`src/rtl/clock_enable_gen.sv`:
```
// Programmable clock-enable generator: one-cycle tick enable plus square-wave clk_out,
// with run/halt/single-step control and a glitch-free divisor reload.
module clock_enable_gen #(
  parameter int CNT_WIDTH    = 32,
  parameter int DEFAULT_DIV  = 50_000_000,
  parameter bit RUN_ON_RESET = 1'b0
) (
  input  logic                 clk_in,
  input  logic                 reset,
  input  logic [CNT_WIDTH-1:0] div_val,
  input  logic                 div_load,
  input  logic                 run,
  input  logic                 halt_req,
  input  logic                 step,
  output logic                 tick,
  output logic                 clk_out,
  output logic                 running,
  output logic [CNT_WIDTH-1:0] cur_div,
  output logic [1:0]           dbg_state
);

  localparam logic [1:0] ST_HALT = 2'd0;
  localparam logic [1:0] ST_RUN  = 2'd1;
  localparam logic [1:0] ST_STEP = 2'd2;
  localparam logic [1:0] ST_INIT = RUN_ON_RESET ? ST_RUN : ST_HALT;

  localparam logic [CNT_WIDTH-1:0] ONE     = {{(CNT_WIDTH-1){1'b0}}, 1'b1};
  localparam logic [CNT_WIDTH-1:0] DEF_RAW = CNT_WIDTH'(DEFAULT_DIV);
  localparam logic [CNT_WIDTH-1:0] DEF_DIV = (DEF_RAW == '0) ? ONE : DEF_RAW;

  logic [1:0]           r_state;
  logic [CNT_WIDTH-1:0] r_count;
  logic [CNT_WIDTH-1:0] r_div;
  logic [CNT_WIDTH-1:0] r_shadow;
  logic                 r_pending;
  logic                 r_tick;
  logic                 r_clk_out;
  logic                 r_running;
  logic                 r_run_armed;
  logic                 r_step_s1;
  logic                 r_step_s2;
  logic                 r_step_d;

  logic [1:0]           w_state_nxt;
  logic [CNT_WIDTH-1:0] w_count_nxt;
  logic                 w_tick_nxt;
  logic [CNT_WIDTH-1:0] w_div_nxt;
  logic [CNT_WIDTH-1:0] w_shadow_nxt;
  logic                 w_pending_nxt;
  logic [CNT_WIDTH-1:0] w_div_new;
  logic                 w_step_rise;
  logic                 w_terminal;

  // A zero divisor would never reach terminal count, so it is promoted to 1.
  assign w_div_new   = (div_val == '0) ? ONE : div_val;
  assign w_step_rise = r_step_s2 & ~r_step_d;
  assign w_terminal  = (r_count == (r_div - ONE));

  always_comb begin
    w_state_nxt = r_state;
    w_count_nxt = '0;
    w_tick_nxt  = 1'b0;
    case (r_state)
      ST_HALT: begin
        if (run && r_run_armed) w_state_nxt = ST_RUN;
        else if (w_step_rise)   w_state_nxt = ST_STEP;
      end
      ST_RUN: begin
        // Leaving RUN takes priority over a terminal-count tick.
        if (!run || halt_req) w_state_nxt = ST_HALT;
        else if (w_terminal)  w_tick_nxt  = 1'b1;
        else                  w_count_nxt = r_count + ONE;
      end
      ST_STEP: begin
        w_state_nxt = ST_HALT;
        w_tick_nxt  = 1'b1;
      end
      default: w_state_nxt = ST_HALT;
    endcase
  end

  always_comb begin
    w_div_nxt     = r_div;
    w_shadow_nxt  = r_shadow;
    w_pending_nxt = r_pending;
    if (r_state == ST_RUN) begin
      if (div_load) begin
        w_shadow_nxt  = w_div_new;
        w_pending_nxt = 1'b1;
      end
      // Divisor only changes at a period boundary, so the running period finishes intact.
      if (w_tick_nxt) begin
        if (div_load)       w_div_nxt = w_div_new;
        else if (r_pending) w_div_nxt = r_shadow;
        w_pending_nxt = 1'b0;
      end
    end else begin
      if (div_load)       w_div_nxt = w_div_new;
      else if (r_pending) w_div_nxt = r_shadow;
      w_pending_nxt = 1'b0;
    end
  end

  always_ff @(posedge clk_in or negedge reset) begin
    if (!reset) begin
      r_state     <= ST_INIT;
      r_count     <= '0;
      r_div       <= DEF_DIV;
      r_shadow    <= DEF_DIV;
      r_pending   <= 1'b0;
      r_tick      <= 1'b0;
      r_clk_out   <= 1'b0;
      r_running   <= RUN_ON_RESET;
      r_run_armed <= 1'b1;
      r_step_s1   <= 1'b0;
      r_step_s2   <= 1'b0;
      r_step_d    <= 1'b0;
    end else begin
      r_state   <= w_state_nxt;
      r_count   <= w_count_nxt;
      r_div     <= w_div_nxt;
      r_shadow  <= w_shadow_nxt;
      r_pending <= w_pending_nxt;
      r_tick    <= w_tick_nxt;
      r_running <= (w_state_nxt == ST_RUN);
      if (w_tick_nxt) r_clk_out <= ~r_clk_out;
      // A halt disarms RUN until run is seen low, so a held run level cannot restart.
      if ((r_state == ST_RUN) && halt_req) r_run_armed <= 1'b0;
      else if (!run)                       r_run_armed <= 1'b1;
      r_step_s1 <= step;
      r_step_s2 <= r_step_s1;
      r_step_d  <= r_step_s2;
    end
  end

  assign tick      = r_tick;
  assign clk_out   = r_clk_out;
  assign running   = r_running;
  assign cur_div   = r_div;
  assign dbg_state = r_state;

endmodule
```
`config.mk`:
```
export PLATFORM = asap7
export DESIGN_NAME = clock_enable_gen
export DESIGN_NICKNAME = d
export VERILOG_FILES = /design/src/rtl/clock_enable_gen.sv
export SDC_FILE = /design/constraint.sdc
export NUM_CORES = 1
export LEC_CHECK = 0
export ABC_AREA = 1
export BUFFER_PORTS_ARGS = -buffer_cell BUFx2_ASAP7_75t_R
export CORE_ASPECT_RATIO = 2
export CORE_MARGIN = 0.5
export CORE_UTILIZATION = 40
export CORNER = BC
export CTS_BUF_LIST = BUFx8_ASAP7_75t_R
export DETAILED_ROUTE_END_ITERATION = 8
export MAX_ROUTING_LAYER = M5
export PLACE_DENSITY_LB_ADDON = 0.05
export SYNTH_ARGS = -nofsm -noshare
export SYNTH_HDL_FRONTEND = slang
export SYNTH_SLANG_ARGS = --single-unit
export TNS_END_PERCENT = 100
```
`constraint.sdc`:
```
# times in ps, capacitances in fF
create_clock -name clk_in -period 390 [get_ports clk_in]
set_clock_uncertainty 5 [all_clocks]
set_input_delay 78 -clock clk_in [delete_from_list [all_inputs] [get_ports clk_in]]
set_output_delay 78 -clock clk_in [all_outputs]
set_load 5 [all_outputs]
```
# Yosys cells after proc, flatten, opt, wreduce, memory -nomap -nowiden
# Index checks and enable logic that the tools add are counted.
# Widths: inputs -> output; s select.
[word_totals]
ff_bits = 106
latch_bits = 0
ramBits = 0
mem_bits_ro = 0
in_bits = 38
output_inout_bits = 37
word_cells = 51
mem_count = 0
[op_classes]
n_addsub = 2
multipliers = 0
n_div = 0
order_cmp = 0
eq_ne = 7
shift = 0
muxes = 20
bitwise_logic = 3
n_reduce_logical = 7
[ops]
columns = ["operator", "count"]
rows = [
  ["$mux 32", 8],
  ["$add 32x1->32 const B", 1],
  ["$eq 32x32->1", 1],
  ["$logic_not 32->1", 1],
  ["$sub 32x1->32 const B", 1],
  ["$mux 1", 7],
  ["$mux 2", 3],
  ["$eq 2x1->1 const B", 2],
  ["$pmux 2 s2", 1],
  ["$ne 3x3->1 const B", 1],
  ["$eq 2x2->1 const B", 1],
  ["$logic_and 1x1->1", 2],
  ["$logic_not 2->1", 1],
  ["$ne 2x1->1 const B", 1],
  ["$ne 2x2->1 const B", 1],
  ["$not 1->1", 2],
  ["$pmux 1 s2", 1],
  ["$reduce_and 2->1", 1],
  ["$and 1x1->1", 1],
  ["$logic_not 1->1", 1],
  ["$logic_or 1x1->1", 1],
]

# Depth between registers and ports, before layout
[depth]
depth_word = 7
depth_mapped = 18
depth_no_buf = 16

# Least setup slack after synthesis
# OpenSTA, ideal clock, no wires.
[synth_timing]
path_kind = "reg2reg"
startpoint = "reg r_div[2] (netlist: cur_div[2])"
endpoint = "reg r_div[30] (netlist: cur_div[30])"
setup_time_ps = 15.1
arrival_ps = 309.2
t_required_ps = 369.9
setup_slack_ps = 60.7
path_stages_with_launch = 17
path_buffers = 1
period_less_slack_ps = 329.3
path_cell_list = "DFFASRHQNx1 NAND2x2 NOR2x2 NAND2x1 NOR2x1 XOR2x2 NAND2x1 NAND2x1 NOR2x1 NAND2x1 NOR2x1 NAND3x1 NOR2x1 AOI21x1 BUFx6f OAI21x1 NAND2x2"
[synth_between]
elab_chain_len = 6
[synth_lines]
columns = ["item", "line_no", "rtl"]
rows = [
  ["from (decl)", "33", "logic [CNT_WIDTH-1:0] r_div;"],
  ["from (signal assigned)", "121", "r_div <= w_div_nxt;"],
  ["$sub 32x1->32", "57", "assign w_terminal = (r_count == (r_div - ONE));"],
  ["$eq 32x32->1", "57", ""],
  ["$mux 1", "71", "else if (w_terminal) w_tick_nxt = 1'b1;"],
  ["$mux 1", "70", "if (!run || halt_req) w_state_nxt = ST_HALT;"],
  ["$pmux 1 s2", "63", "case (r_state)"],
  ["$ne 2x2->1 (no line)", "-", ""],
]
# Every way passes these cells.
# A chain may end at the register's enable or synchronous reset.

# Final worst setup path
[layout_timing]
startpoint = "reg r_div[4] (netlist: cur_div[4])"
endpoint = "reg r_div[15] (netlist: cur_div[15])"
# The elaborated chain is that of the path after synthesis.

==> run_results.csv <==
group,metric,value,unit
run_status,status,"finished clean",
route,wl_m3,1.482,mm
place,io_buffers,74,
yosys,synth-seq-cells,105,
global_route,overflow,0,
timing,hold_violations,0,
critical_path,worst-path-max-fanout,32,
route,vias,7306,
power_and_ir_drop,peakVddDrop,3.483,mV
critical_path,critPathArrivalTime,412,ps
timing,fin_tns_setup,0,ps
yosys,syn-instance-count,818,
yosys,ys_warn_count,1,
clocking,cts_buffers,9,
die,initial_utilization,0.4048,
route,ant_nets,0,
global_route,grt_max_degree,66,
yosys,synth-seq-area-share,0.3647,
yosys,async_flop_share,1.000,
route,drtPass1Iterations,3,
critical_path,required,425,ps
yosys,synth_top_area_frac,0.3647,
flow_run,maxCapViolCount,0,
route,wire_per_inst,2.125,um
clocking,cts-root-buf,"BUFx8",
power_and_ir_drop,leakage,0.06076,uW
yosys,yosys.cell_types.count,32,
finish,fin_cells,1173,
clocking,postCtsHoldBufs,0,
finish,finalNetCount,1035,
yosys,synth_common_cells,"NOR2x1 (157), NAND2x1 (120), DFFASRHQNx1 (105)",
timing,worstMarginPinSlew,176.2,ps
critical_path,startpoint_type,"flop",
place,hpwl,1.980,mm
timing,fmax,2.655,GHz
finish,syn_to_final_growth,15.07,%
hold_path,worstHoldPathType,"flop to flop",
power_and_ir_drop,power,2104,uW
die,io_pins,75,
yosys,ys.flop_type,"DFFASRHQNx1",
power_and_ir_drop,power_density,16750,mW/mm^2
clocking,cts.sinks,105,
timing,min_period,376.6,ps
finish,fillers,1533,
route,drt_iter0_drc,103,
clocking,clk_path_buf_depth,2,
yosys,netlist_area,109.1,um^2
timing,slew_viol_final,0,
yosys,syn-mean-instance-area,0.1334,um^2
global_route,grt_pass1_wl,3.831,mm
die,dieHeight,24.36,um
clocking,post-cts-setup-buffer-count,0,
finish,drive_above_1_share,0.2088,
die,rows,86,
yosys,synthTopCellsByArea,"DFFASRHQNx1 (36%), NOR2x1 (13%), NAND2x1 (9.6%)",
place,dp_cells,1158,
die,die_w,12.68,um
clocking,postCtsResizedCells,0,
critical_path,end_kind,"flop",
critical_path,worstSetupPathType,"flop to flop",
place,gp_congestion,0.6232,
yosys,synth.largest_area_cell,"DFFASRHQNx1",
global_route,grt_use_total,0.1337,
die,core-area,269.6,um^2
timing,setup_violations,0,
route,wl,2.493,mm
finish,antenna_cells,0,
route,wl_m2,873,um
clocking,path_clk_slew,16,ps
route,routed_via_density,6.228,
clocking,h-tree-depth,3,
timing,maxSlewHeadroom,0.4492,
route,drcViolationCount,0,
timing,rsz0062_at_grt,"false",
timing,finalCritPeriodShare,0.9657,
clocking,clock_latency,45,ps
clocking,cts_tree,"built",
global_route,grt_pass1_vias,7057,
yosys,synth.most_common_cell,"NOR2x1",
die,die-area,308.8,um^2
route,wl_m4,89,um
## cells in the final DEF, fill, tap and decap left out, drive strengths merged, types with 10 or more instances in the layout
| cell type | instances |
|---|---|
| XNOR2 | 11 |
| NAND3 | 19 |
| AND2 | 10 |
| NOR2 | 163 |
| DFFASRHQN | 105 |
| OAI21 | 55 |
| AOI21 | 17 |
| NOR3 | 15 |
| INV | 94 |
| AO21 | 75 |
| TIEHI | 105 |
| NAND2 | 146 |
| AND4 | 14 |
| XOR2 | 36 |
| BUF | 105 |
## sequential cells by signal (all words and copies together), names as in the netlist, 2 cells and up
name and count:
cur_div 32, dbg_state 2, r_count 32, r_shadow 32
## power by group
group,internal (uW),switching (uW)
Clock,123,147
Sequential,508,143
Combinational,464,718
Total,1100,1010
## final cells by class
type	instances	area, um^2	area share
clock buffer	10	1.750	0.01393
tie	105	4.593	0.03657
tap	172	5.016	0.03994
inverter	90	4.010	0.03193
multi-input combinational	591	62.34	0.4965
clock inverter	5	0.5978	0.004760
timing repair buffer	95	7.465	0.05944
sequential	105	39.80	0.3170
## critical path: stages (launching register included)
cell and delay [ps]:
DFFASRHQNx1 61, NAND2x2 24, NOR2x2 17, NAND2x1 17, NOR2x2 18, NAND3x1 23, NOR3x1 13, XOR2x2 28
NOR2x1 8, NAND2x1 12, NOR2x1 17, NAND3x1 21, AOI21x1 12, BUFx6f 19, NAND2x1 33, NAND2x2 8
## worst paths after layout
kind	endpoint	slack [ps]	cells after the start	startpoint
worst max-delay path	cur_div[15]	13	15	cur_div[4]
worst min-delay path	r_step_s2	26	1	r_step_s1
worst max register to register	cur_div[15]	13	15	cur_div[4]
worst min register to register	r_step_s2	26	1	r_step_s1
max in group asynchronous	r_count[30]	235	2	reset
min in group asynchronous	r_shadow[26]	54	1	reset
## per-layer routing
metal | global-route usage | vias up | share of wire
M7 | - | - | 0
M6 | - | 0 | 0
M5 | 0.02716 | 0 | 0.019
M4 | 0.01530 | 42 | 0.036
M3 | 0.2483 | 225 | 0.59
M2 | 0.2003 | 4203 | 0.35
M1 | - | 2836 | -
## cells by family after synthesis
| kind of cell | synth area share |
|---|---|
| simple gates | 0.3564 |
| compound gates | 0.1454 |
| buf+inv | 0.06373 |
| flops | 0.3647 |
| xor+xnor | 0.06934 |
| other cells | 0.0004008 |
## through the flow
| step | instance area (um^2) | hold WS, ps | util | setup WS, ps |
|---|---|---|---|---|
| floorplan | 113.7 | 25.83 | - | 60.68 |
| global placement | 123.2 | 26.05 | 0.4571 | 37.42 |
| detailed placement | 123.2 | 26.51 | 0.4571 | 34.46 |
| CTS | 125.6 | 23.76 | 0.4658 | 31.99 |
| global route | 125.6 | 23.12 | 0.4658 | 6.804 |
| finish | 125.6 | 26.32 | 0.4658 | 13.38 |
No activity file was read; power rests on OpenSTA's default activity.
